## src/rtl/tmp8_pkg.sv

```systemverilog
// Shared types and widths for the tmp8 timing/control slice.
// Holds the T-state sequencer state encoding plus step and instruction-counter widths.
package tmp8_pkg;

    localparam int STEP_W = 3;
    localparam int ICNT_W = 16;

    typedef enum logic [1:0] {
        IDLE = 2'b00,
        RUN  = 2'b01,
        HALT = 2'b10,
        PEND = 2'b11
    } tseq_state_t;

endpackage

```

## src/rtl/step_edge_det.sv

```systemverilog
// Rising-edge detector for the already-synchronised single-step button.
// Produces a one-cycle pulse on the cycle the level first goes high.
module step_edge_det (
    input  logic clk,
    input  logic rst,
    input  logic level,
    output logic pulse
);

    logic level_q;

    always_ff @(posedge clk) begin
        if (rst) begin
            level_q <= 1'b0;
        end else begin
            level_q <= level;
        end
    end

    assign pulse = level & ~level_q;

endmodule

```

## src/rtl/tstate_sequencer.sv

```systemverilog
// T-state sequencer: steps through instruction T-states, counts instructions, takes halts at boundaries.
// Optional single-step debug gating is compiled in with the macro TSEQ_SINGLE_STEP_EN.
module tstate_sequencer
    import tmp8_pkg::*;
#(
    parameter int MAX_STEP = 7
) (
    input  logic              clk,
    input  logic              rst,
    input  logic              run_en,
    input  logic              stall,
    input  logic              instr_done,
    input  logic              halt_req,
    input  logic              step_mode,
    input  logic              step_btn,
    output logic [STEP_W-1:0] step_o,
    output logic              instr_start_o,
    output logic              halted_o,
    output logic              active_o,
    output logic [ICNT_W-1:0] instr_cnt_o
);

    tseq_state_t state;
    logic        step_gate;
    logic        in_run;
    logic        advance;
    logic        at_last;
    logic        wrap;
    logic        go_halt;

`ifdef TSEQ_SINGLE_STEP_EN
    logic step_pulse;

    step_edge_det u_step_edge_det (
        .clk   (clk),
        .rst   (rst),
        .level (step_btn),
        .pulse (step_pulse)
    );

    assign step_gate = !step_mode || step_pulse;
`else
    logic unused_step_inputs;

    assign unused_step_inputs = step_mode ^ step_btn;
    assign step_gate          = 1'b1;
`endif

    assign in_run  = (state == RUN) || (state == PEND);
    assign advance = in_run && !stall && run_en && step_gate;
    assign at_last = instr_done || (step_o == STEP_W'(MAX_STEP));
    assign wrap    = advance && at_last;

    // A pending halt waits for the instruction boundary; a direct halt needs instr_done alongside it.
    assign go_halt = ((state == RUN) && halt_req && instr_done) ||
                     ((state == PEND) && at_last);

    always_ff @(posedge clk) begin
        if (rst) begin
            state         <= IDLE;
            step_o        <= '0;
            instr_start_o <= 1'b0;
            halted_o      <= 1'b0;
            active_o      <= 1'b0;
            instr_cnt_o   <= '0;
        end else begin
            case (state)
                IDLE: begin
                    step_o        <= '0;
                    instr_start_o <= run_en;
                    if (run_en) begin
                        state    <= RUN;
                        active_o <= 1'b1;
                    end
                end
                RUN, PEND: begin
                    instr_start_o <= wrap;
                    if (advance) begin
                        step_o <= wrap ? '0 : step_o + STEP_W'(1);
                    end
                    if (wrap) begin
                        instr_cnt_o <= instr_cnt_o + ICNT_W'(1);
                    end
                    // Halt entry overrides the step and start updates made above.
                    if (go_halt) begin
                        state         <= HALT;
                        halted_o      <= 1'b1;
                        active_o      <= 1'b0;
                        step_o        <= '0;
                        instr_start_o <= 1'b0;
                    end else if ((state == RUN) && halt_req) begin
                        state <= PEND;
                    end
                end
                HALT: begin
                    step_o        <= '0;
                    instr_start_o <= 1'b0;
                end
                default: begin
                    state <= IDLE;
                end
            endcase
        end
    end

endmodule

```

## config.mk

```make
export PLATFORM = ihp-sg13g2
export DESIGN_NAME = tstate_sequencer
export DESIGN_NICKNAME = d
export VERILOG_FILES = /design/src/rtl/tmp8_pkg.sv /design/src/rtl/step_edge_det.sv /design/src/rtl/tstate_sequencer.sv
export SDC_FILE = /design/constraint.sdc
export NUM_CORES = 1
export LEC_CHECK = 0
export BUFFER_PORTS_ARGS = -buffer_cell sg13g2_buf_1
export CAP_MARGIN = 20
export CORE_MARGIN = 22
export CORE_UTILIZATION = 51
export CTS_BUF_LIST = sg13g2_buf_8
export DETAILED_ROUTE_END_ITERATION = 6
export GPL_TIMING_DRIVEN = 0
export HOLD_SLACK_MARGIN = 0.03
export PLACE_DENSITY = 0.83
export SLEW_MARGIN = 40
export SYNTH_ARGS = -nofsm -noshare
export SYNTH_HDL_FRONTEND = slang
export SYNTH_SLANG_ARGS = --single-unit
```

## constraint.sdc

```tcl
create_clock -name clk -period 1.2 [get_ports clk]
set_input_delay 0.3 -clock clk [delete_from_list [all_inputs] [get_ports clk]]
set_output_delay 0.3 -clock clk [all_outputs]
set_load 0.05 [all_outputs]
```

==> key figures, run 1 <==
Global route
  • Global-route wire length before repair: 7473 um
  • Total GRT Usage: 0.05598
  • Vias in the first global route: 1155
  • Initial antenna violation count: 0
  • GRT Residual Overflow: 0
  • Largest net degree at the start of global routing: 9

Hold path
  • Worst Hold Class: register to register

Place
  • PortBufs: 26
  • DP Area: 0.002776 sq mm
  • Hpwl dp: 3574 um
  • Placed cell count: 198
  • Gpl congestion: 0.4993

Floorplan
  • Initial Util: 0.5453
  • # IOs: 30
  • # Taps: 0
  • Row count: 17
  • Core area: 0.004349 sq mm
  • DIE HEIGHT: 112.2 um
  • Die Wd: 112.2 um
  • DIE AREA: 0.01259 sq mm

STA
  • Tmin final: 1.164 ns
  • RSZ-0062 raised after global routing: true
  • Part of the cycle the worst path needs: 0.9703
  • Final hold viol count: 0
  • Final max-slew violation count: 0
  • Worst-Margin Slew: 0.2406 ns
  • Layout Skew: 0.001618 ns
  • Hold slack final: 0.2985 ns
  • Setup violators final: 0
  • Max Fclk: 858.9 MHz
  • Max-fanout violation count: 0
  • Max-slew headroom: 0.9040

Route
  • 1st-pass router iterations: 4
  • Metal4 routed WL: 369 um
  • Vias post-DR: 1162
  • WL/cell: 22.21 um
  • DR DRC count: 0
  • Final Routed Wirelength: 4686 um
  • WL Metal3: 1821 um
  • Wl on Metal2: 2495 um
  • Initial DRC count: 70
  • DRT antenna net count: 0
  • Vias per cell: 5.507

Power
  • Power share of the clock group: 0.302
  • Reg power frac: 0.646
  • VDD IR max: 5.710 mV
  • Logic pwr share: 0.052
  • Leak: 96.82 nW
  • Internal power: 1.443 mW
  • Net Sw Frac: 0.1593
  • Psw: 0.2733 mW
  • Total power: 1.716 mW
  • Power Dens Cells: 566.4 mW/mm^2

Setup path
  • Crit end category: register
  • Critical path type: input port to register
  • Worst Path Required: 1.23 ns
  • Worst-path fanout max: 8
  • Critical Path AT: 1.19 ns
  • Crit path launch type: input port

Yosys
  • Synth top cells by count: dfrbpq_1 (24), nor2_1 (23), mux2_1 (13), nor2b_1 (12), inv_1 (11)
  • Synth area leader: dfrbpq_1
  • Top FF cell, synth: dfrbpq_1
  • Synth warnings: 1
  • Synth cell types: 25
  • Most common cell in the netlist: dfrbpq_1
  • Mapped cell area: 0.002371 sq mm
  • Syn Inst Count: 144
  • Syn_area_per_cell: 16.47 sq um
  • Top cell type's share of synthesized area: 0.4958
  • Register area share after synthesis: 0.4958
  • Synth area leaders: dfrbpq_1 (50%), mux2_1 (9.9%), nor2_1 (7.0%)
  • Yosys reg bits: 24

Final layout
  • Final instance area: 0.003030 sq mm
  • Layout area overhead: 27.77%
  • Ratio of cells with drive above 1 in the final layout: 0.1517
  • Final std cells w/o fill: 211
  • Util after Layout: 0.6967
  • Diodes inserted: 0
  • Final nets: 218

Clock tree
  • Total CTS buffers: 5
  • Clock Latency Late Sink: 0.14 ns
  • # H-tree levels: 2
  • CTS max path bufs: 2
  • Root buf cell: buf_8
  • Hold Buf Count CTS: 0
  • Clock sinks: 24
  • CTS tree: built
  • Clock transition at the registers of the reported paths: 0.03 ns

Job
  • Maxcap violations: 0

Outcome
  • Status: completed
-- cells by family (layout without fill, tap and decap cells) --
logic type | after synthesis | in the layout | share of synthesized area
xor gates and xnor gates | 1 | 1 | 0.006121
other | 1 | 24 | 0.003060
muxes | 13 | 13 | 0.09946
DFF | 24 | 24 | 0.4958
buffers and inverters | 19 | 63 | 0.05432
and+or+nand+nor | 70 | 70 | 0.2785
AOI/OAI and AO/OA | 16 | 16 | 0.06274
-- final timing paths --
kind	startpoint	endpoint	slack, ns	cells past startpoint
max	stall	instr_cnt_o[12]	0.04	8
max reg2reg	state[0]	instr_cnt_o[12]	0.04	7
min reg2reg	state[1]	state[1]	0.30	2
min	state[1]	state[1]	0.30	2
-- worst max-delay path: stages --
cell and delay [ns]:
buf_1 0.05, nand3b_1 0.09, buf_2 0.09, or3_1 0.14, buf_4 0.09, buf_4 0.10, nor4_2 0.13, mux2_1 0.19
-- layer usage --
layer,global-route usage,up-vias,part of all wire
Metal1,-,612,-
Metal2,0.1549,496,0.53
Metal3,0.07670,54,0.39
Metal4,0.003091,0,0.079
Metal5,0,-,0
-- layout make-up --
class / instances / area [sq um]
plain buffers: 7 / 61.69
clock buffers: 5 / 117.9
clock inverters: 3 / 16.33
fillers: 212 / 1319
inverters: 11 / 61.69
multi-input cells: 100 / 1116
flip-flops and latches: 24 / 1190
tie cells: 24 / 174.2
repair buffers: 37 / 292.1
-- power by group through the flow --
stage	registers (mW)	logic, mW	clock network, mW
floorplan	1.13	0.0476	0
global placement	1.12	0.0792	0
detailed placement	1.12	0.0846	0
CTS	1.11	0.0871	0.536
global route	1.11	0.101	0.567
finish	1.11	0.0896	0.518
-- sequential cells by signal, summed over array words and instances (netlist names) --
signal and count:
state 2, instr_start_o 1, halted_o 1, active_o 1
step_o 3, instr_cnt_o 16
-- what timing repair did --
item | 4_1_cts | 5_1_grt
setup endpoints to repair | 11 | 13
setup buffers | 6 | 0
gates resized for setup | 6 | 8
endpoints found under the hold margin | 0 | 0
pin swaps | 5 | 5
-- cell usage in the layout (no fill, tap or decap) --
| cell type | count |
|---|---|
| o21ai_1 | 5 |
| nand3b_1 | 3 |
| xnor2_1 | 1 |
| nor3_2 | 2 |
| or2_1 | 1 |
| and2_2 | 1 |
| tiehi | 24 |
| mux2_1 | 13 |
| nor2_1 | 23 |
| buf_2 | 3 |
| and4_2 | 1 |
| nand2_1 | 5 |
| buf_1 | 37 |
| or3_1 | 2 |
| or4_1 | 1 |
| and2_1 | 1 |
| nand4_1 | 2 |
| inv_1 | 13 |
| a21oi_2 | 1 |
| dfrbpq_1 | 16 |
| a21oi_1 | 9 |
| inv_2 | 1 |
| nor3_1 | 6 |
| buf_4 | 4 |
| nor2b_1 | 12 |
| nor4_2 | 6 |
| buf_8 | 5 |
| nand3_1 | 4 |
| a21o_1 | 1 |
| dfrbpq_2 | 8 |
-- through the flow --
step	worst slack [ns]	TNS [ns]
4_1_cts	0.000008660	0
3_3_place_gp	-0.1426	-1.172
5_1_grt	-0.02181	-0.05044
2_1_floorplan	0.0002087	0
6_report	0.03568	0
3_5_place_dp	-0.3241	-2.691
Power figures use the tool's default switching activity.
==> inputs of run 2 (changes only) <==
--- a/config.mk
+++ b/config.mk
@@ -5,15 +5,17 @@
 export SDC_FILE = /design/constraint.sdc
 export NUM_CORES = 1
 export LEC_CHECK = 0
+export ABC_AREA = 1
 export BUFFER_PORTS_ARGS = -buffer_cell sg13g2_buf_1
 export CAP_MARGIN = 20
 export CORE_MARGIN = 22
-export CORE_UTILIZATION = 51
+export CORE_UTILIZATION = 49
 export CTS_BUF_LIST = sg13g2_buf_8
 export DETAILED_ROUTE_END_ITERATION = 6
 export GPL_TIMING_DRIVEN = 0
 export HOLD_SLACK_MARGIN = 0.03
-export PLACE_DENSITY = 0.83
+export PLACE_DENSITY = 0.82
+export SKIP_LAST_GASP = 1
 export SLEW_MARGIN = 40
 export SYNTH_ARGS = -nofsm -noshare
 export SYNTH_HDL_FRONTEND = slang
==> key figures, run 2 <==
Outcome
  • Status: finished, violations left
  • Failing checks: negative setup slack

Route
  • Initial DRC count: 118
  • Wl on Metal2: 2611 um
  • DRT antenna net count: 0
  • Metal4 routed WL: 243 um
  • DR DRC count: 0
  • Vias per cell: 5.129
  • WL/cell: 21.45 um
  • Vias post-DR: 1113
  • Final Routed Wirelength: 4654 um
  • WL Metal3: 1796 um
  • 1st-pass router iterations: 4

Final layout
  • Layout area overhead: 44.36%
  • Diodes inserted: 0
  • Fill cells: 163
  • Area of the multi-input gates: 827.4 sq um
  • Seq. cell area: 0.001183 sq mm
  • Commonest non-fill, non-tap cell in the layout: buf_1
  • Max reg flops: 16
  • Most frequent cells in the layout: buf_1 (46), tiehi (24), inv_1 (21), dfrbpq_1 (20), nor2_1 (14)
  • Most flops, register: instr_cnt_o
  • Top Registers: instr_cnt_o x16, step_o x3, state x2
  • Final nets: 224
  • Ratio of cells with drive above 1 in the final layout: 0.2350

Clock tree
  • Clock sinks: 24
  • Total CTS buffers: 5
  • Hold Buf Count CTS: 0
  • Clock transition at the registers of the reported paths: 0.03 ns
  • Root buf cell: buf_8
  • Clock Latency Late Sink: 0.14 ns
  • CTS tree: built
  • # H-tree levels: 2
  • CTS max path bufs: 2

Setup path
  • R2R depth: 11
  • Crit path launch type: register
  • Crit end category: register
  • Critical path type: register to register
  • Critical Path AT: 1.43 ns
  • RR Endpoint: instr_cnt_o[13]
  • Worst Path Required: 1.21 ns
  • Reg2reg start: instr_cnt_o[4]
  • Worst-path fanout max: 4
  • Reg2Reg Setup Slack: -0.22 ns

Place
  • Hpwl dp: 2978 um
  • PortBufs: 26
  • Gpl congestion: 0.5216

Yosys
  • Register area share after synthesis: 0.5760
  • Syn Inst Count: 132
  • Synth area leaders: dfrbpq_1 (58%), nor3_1 (7.6%), nor2_1 (6.8%)
  • Top cell type's share of synthesized area: 0.5760
  • Mapped cell area: 0.002041 sq mm
  • Synth warnings: 1
  • Synth top cells by count: dfrbpq_1 (24), inv_1 (23), nor2_1 (19), nor3_1 (17), nand2_1 (16)
  • Top FF cell, synth: dfrbpq_1
  • Yosys reg bits: 24
  • Synth cell types: 21
  • Syn_area_per_cell: 15.46 sq um
  • Synth area leader: dfrbpq_1
  • Most common cell in the netlist: dfrbpq_1

Floorplan
  • DIE HEIGHT: 108.5 um
  • Row count: 16
  • # Taps: 0
  • Core area: 0.003890 sq mm
  • # IOs: 30
  • Initial Util: 0.5247
  • DIE AREA: 0.01178 sq mm
  • Die Wd: 108.5 um

Global route
  • Vias in the first global route: 1113
  • Global-route wire length before repair: 7156 um
  • Initial antenna violation count: 0
  • GRT Residual Overflow: 0
  • Total GRT Usage: 0.05479
  • Largest net degree at the start of global routing: 9

STA
  • Max-fanout violation count: 0
  • Final Worst Setup Slack: -0.2151 ns
  • Part of the cycle the worst path needs: 1.179
  • Max Fclk: 706.7 MHz
  • Layout Skew: 0.004191 ns
  • RSZ-0062 raised after global routing: true
  • Setup violators final: 10
  • Max-slew headroom: 0.9019
  • Setup TNS Final: -1.250 ns
  • Worst-Margin Slew: 0.2460 ns
  • Final hold viol count: 0
  • Final max-slew violation count: 0
  • Tmin final: 1.415 ns

Hold path
  • Worst Hold Class: register to register
  • Hold path startpoint: active_o
  • Hold Path Stages: 2
  • Hold Path Sink: active_o

Power
  • VDD IR max: 7.821 mV
  • Power Dens Cells: 586.7 mW/mm^2
  • Leak: 78.35 nW
  • Total power: 1.729 mW

Job
  • Maxcap violations: 0
## run 2: cell count changes after synthesis, sizes merged, moves of 4 or more
cell | before | now
buf | 8 | 2
inv | 11 | 23
mux2 | 13 | 0
nand2 | 5 | 17
nand3 | 4 | 8
nor2b | 12 | 3
nor3 | 8 | 19
nor4 | 6 | 0
## run 2: power by group
group	switching [mW]	total (mW)	internal (mW)
combinational	0.0683	0.0975	0.0292
clock	0.205	0.520	0.315
sequential	0.00544	1.11	1.11
total	0.278	1.73	1.45
## run 2: layer usage
layer | global-route usage | up-vias | part of all wire
Metal5 | 0 | - | 0.00064
Metal4 | 0.005223 | 2 | 0.052
Metal2 | 0.1543 | 486 | 0.56
Metal1 | - | 584 | -
Metal3 | 0.07162 | 41 | 0.39
## run 2: logic make-up after synthesis
group                  synth area share
buffers and inverters           0.06844
other                          0.003556
flip-flops                       0.5760
AND/OR/NAND/NOR                  0.3049
AO/OA/AOI/OAI                   0.04711
## run 2: layout make-up
class	instances	share of cell area
Buffer	2	0.004926
Clock buffer	5	0.04002
Clock inverter	3	0.005542
Inverter	23	0.04557
Multi-Input combinational cell	82	0.2808
Sequential cell	24	0.4015
Tie cell	24	0.05911
Timing Repair Buffer	54	0.1626
## run 2: worst max path at each step
stage / startpoint / end / slack, ns / cells after the start
3_3_place_gp: run_en / instr_cnt_o[15] / -0.44 / 10
4_1_cts: stall / instr_cnt_o[14] / -0.19 / 11
6_report: instr_cnt_o[4] / instr_cnt_o[13] / -0.22 / 11
5_1_grt: instr_cnt_o[4] / instr_cnt_o[14] / -0.32 / 10
2_1_floorplan: stall / instr_cnt_o[15] / -0.24 / 9
3_5_place_dp: run_en / instr_cnt_o[15] / -0.49 / 10
## run 2: worst max-delay path, cell delays in order (launching register included)
cell and delay, ns:
dfrbpq_1 0.22, nand3_1 0.11, nor3_1 0.12, nand3_1 0.15
nor3_2 0.11, nand3_1 0.10, buf_4 0.10, buf_4 0.07
nor2_2 0.07, and2_1 0.11, nor2_1 0.05, nor3_2 0.07
## run 2: stage by stage
step | hold WS (ns) | utilization | worst slack, ns | instance area [sq um] | cells
2_1_floorplan | 0.3220 | - | -0.2380 | 2214 | 155
3_3_place_gp | 0.2784 | 0.6175 | -0.4440 | 2402 | 181
3_5_place_dp | 0.2818 | 0.6213 | -0.4944 | 2417 | 183
4_1_cts | 0.2901 | 0.7211 | -0.1893 | 2805 | 221
5_1_grt | 0.3212 | 0.7575 | -0.3233 | 2947 | 217
6_report | 0.2866 | 0.7575 | -0.2151 | 2947 | 217
## run 2: repair_timing
action	CTS	global route
endpoints found under the setup margin	9	16
pin swaps	7	12
resized for setup	6	32
setup buffers	42	24
==> inputs of run 3 (changes only) <==
--- a/config.mk
+++ b/config.mk
@@ -12,7 +12,6 @@
 export CORE_UTILIZATION = 49
 export CTS_BUF_LIST = sg13g2_buf_8
 export DETAILED_ROUTE_END_ITERATION = 6
-export GPL_TIMING_DRIVEN = 0
 export HOLD_SLACK_MARGIN = 0.03
 export PLACE_DENSITY = 0.82
 export SKIP_LAST_GASP = 1
==> key figures, run 3 (synthesized netlist as in run 2, its figures left out) <==
Outcome
  • Status: finished, violations left
  • Failing checks: negative setup slack

Setup path
  • Critical path type: input port to register
  • Worst Path Required: 1.21 ns
  • Slowest stage delay, CP: 0.15 ns
  • Worst-path cell chain: buf_1 -> nand3b_1 -> a21oi_2 -> nand3_1 -> nor3_2 -> nand3_1 -> buf_2 -> nor2_2 -> and2_2 -> nor2_2 -> nor3_2
  • Critical Path AT: 1.43 ns
  • CP top delay family: simple AND/OR/NAND/NOR gates
  • Crit-path slowest cell: nand3b_1
  • CP Depth: 11
  • Crit end category: register
  • R2R depth: 10
  • Worst-path fanout max: 2
  • Crit path launch type: input port
  • CP bufs+invs: 2

Final layout
  • Most flops, register: instr_cnt_o
  • Top Registers: instr_cnt_o x16, step_o x3, state x2
  • Final std cells w/o fill: 233
  • Final instance area: 0.002968 sq mm
  • Commonest non-fill, non-tap cell in the layout: buf_1
  • Layout area overhead: 45.42%
  • Ratio of cells with drive above 1 in the final layout: 0.2017
  • Fill cells: 186
  • Final nets: 240
  • Most frequent cells in the layout: buf_1 (66), tiehi (24), dfrbpq_1 (21), inv_1 (19), nor2_1 (14)
  • Max reg flops: 16
  • Diodes inserted: 0

Place
  • Hpwl dp: 3217 um
  • PortBufs: 27
  • DP Area: 0.002600 sq mm
  • Gpl congestion: 0.5305
  • Pre-CTS setup slack: -0.3288 ns
  • Placed cell count: 208

Clock tree
  • CTS tree: built
  • Hold Buf Count CTS: 0
  • Clock Latency Late Sink: 0.14 ns
  • # H-tree levels: 2
  • Clock transition at the registers of the reported paths: 0.03 ns
  • CTS max path bufs: 2
  • Root buf cell: buf_8
  • Clock sinks: 24
  • Total CTS buffers: 5

STA
  • RSZ-0062 raised after global routing: true
  • Max-slew headroom: 0.9076
  • Max-fanout violation count: 0
  • Final Worst Setup Slack: -0.2212 ns
  • Layout Skew: 0.002941 ns
  • Tmin final: 1.421 ns
  • Setup violators final: 11
  • Worst-Margin Slew: 0.2317 ns
  • Hold slack final: 0.2856 ns
  • Part of the cycle the worst path needs: 1.184
  • Final hold viol count: 0
  • Max Fclk: 703.6 MHz
  • Final max-slew violation count: 0

Power
  • Net Sw Frac: 0.1596
  • Power share of the clock group: 0.301
  • VDD IR max: 6.699 mV
  • Power Dens Cells: 579.3 mW/mm^2
  • Internal power: 1.445 mW
  • Leak: 71.96 nW
  • Psw: 0.2744 mW
  • Reg power frac: 0.645
  • Logic pwr share: 0.054

Hold path
  • Worst Hold Class: register to register
  • Hold Path Stages: 2

Floorplan
  • Initial Util: 0.5247
  • Core area: 0.003890 sq mm
  • # Taps: 0
  • DIE HEIGHT: 108.5 um
  • Row count: 16
  • DIE AREA: 0.01178 sq mm
  • # IOs: 30
  • Die Wd: 108.5 um

Route
  • DR DRC count: 0
  • Vias post-DR: 1189
  • Initial DRC count: 72
  • Final Routed Wirelength: 4645 um
  • WL/cell: 19.94 um
  • Vias per cell: 5.103
  • 1st-pass router iterations: 4
  • DRT antenna net count: 0

Global route
  • Vias in the first global route: 1169
  • Global-route wire length before repair: 7401 um
  • Total GRT Usage: 0.05737
  • GRT Residual Overflow: 0
  • Largest net degree at the start of global routing: 9
  • Initial antenna violation count: 0

Job
  • Maxcap violations: 0
-- run 3: changes by cell type in the layout (fill, tap and decap cells not counted), sizes merged --
| cell | previous run | this run |
|---|---|---|
| buf | 61 | 77 |
-- run 3: final timing paths --
| kind | start | to | slack [ns] |
|---|---|---|---|
| worst min-delay path | active_o | active_o | 0.29 |
| worst max register to register | state[0] | instr_cnt_o[13] | -0.19 |
| worst max-delay path | stall | instr_cnt_o[13] | -0.22 |
| worst min register to register | active_o | active_o | 0.29 |
-- run 3: worst min-delay path: cells and delay by family (launching register included) --
| kind | cells | cell delay [ns] |
|---|---|---|
| AO/OA/AOI/OAI | 1 | 0.05 |
| flip-flops | 1 | 0.17 |
| buffers and inverters | 1 | 0.03 |
-- run 3: what timing repair did --
item | CTS | global route
setup buffers | 15 | 6
setup endpoints to repair | 9 | 15
pin swaps | 5 | 8
resized for setup | 12 | 20
gates cloned | 0 | 0
-- run 3: layout make-up --
type                            count  area, sq um  area share
Tie cell                           24        174.2     0.05868
Sequential cell                    24         1181      0.3979
Timing Repair Buffer               72        533.4      0.1797
Clock inverter                      3        16.33    0.005501
Inverter                           23        137.9     0.04645
Multi-Input combinational cell     82        807.4      0.2720
Clock buffer                        5        117.9     0.03973
-- run 3: power groups by stage --
stage | logic (mW) | registers (mW) | clock network, mW
after floorplan | 0.0395 | 1.14 | 0
after global placement | 0.0808 | 1.12 | 0
after detailed placement | 0.0836 | 1.12 | 0
after CTS | 0.0854 | 1.11 | 0.529
after global routing | 0.102 | 1.11 | 0.563
final | 0.0925 | 1.11 | 0.518
-- run 3: stage by stage --
stage	TNS [ns]	util	power, mW
after CTS	-0.8622	0.7416	1.724
after detailed placement	-2.341	0.6684	1.203
after floorplan	-1.009	-	1.177
final	-1.388	0.7631	1.720
after global routing	-2.543	0.7631	1.775
after global placement	-1.463	0.6684	1.200
-- run 3: layer usage --
| metal | routed length [um] | GRT usage | vias to the layer above |
|---|---|---|---|
| Metal5 | 0 | 0 | - |
| Metal1 | - | - | 615 |
| Metal4 | 186 | 0 | 0 |
| Metal3 | 1785 | 0.07789 | 39 |
| Metal2 | 2673 | 0.1631 | 535 |
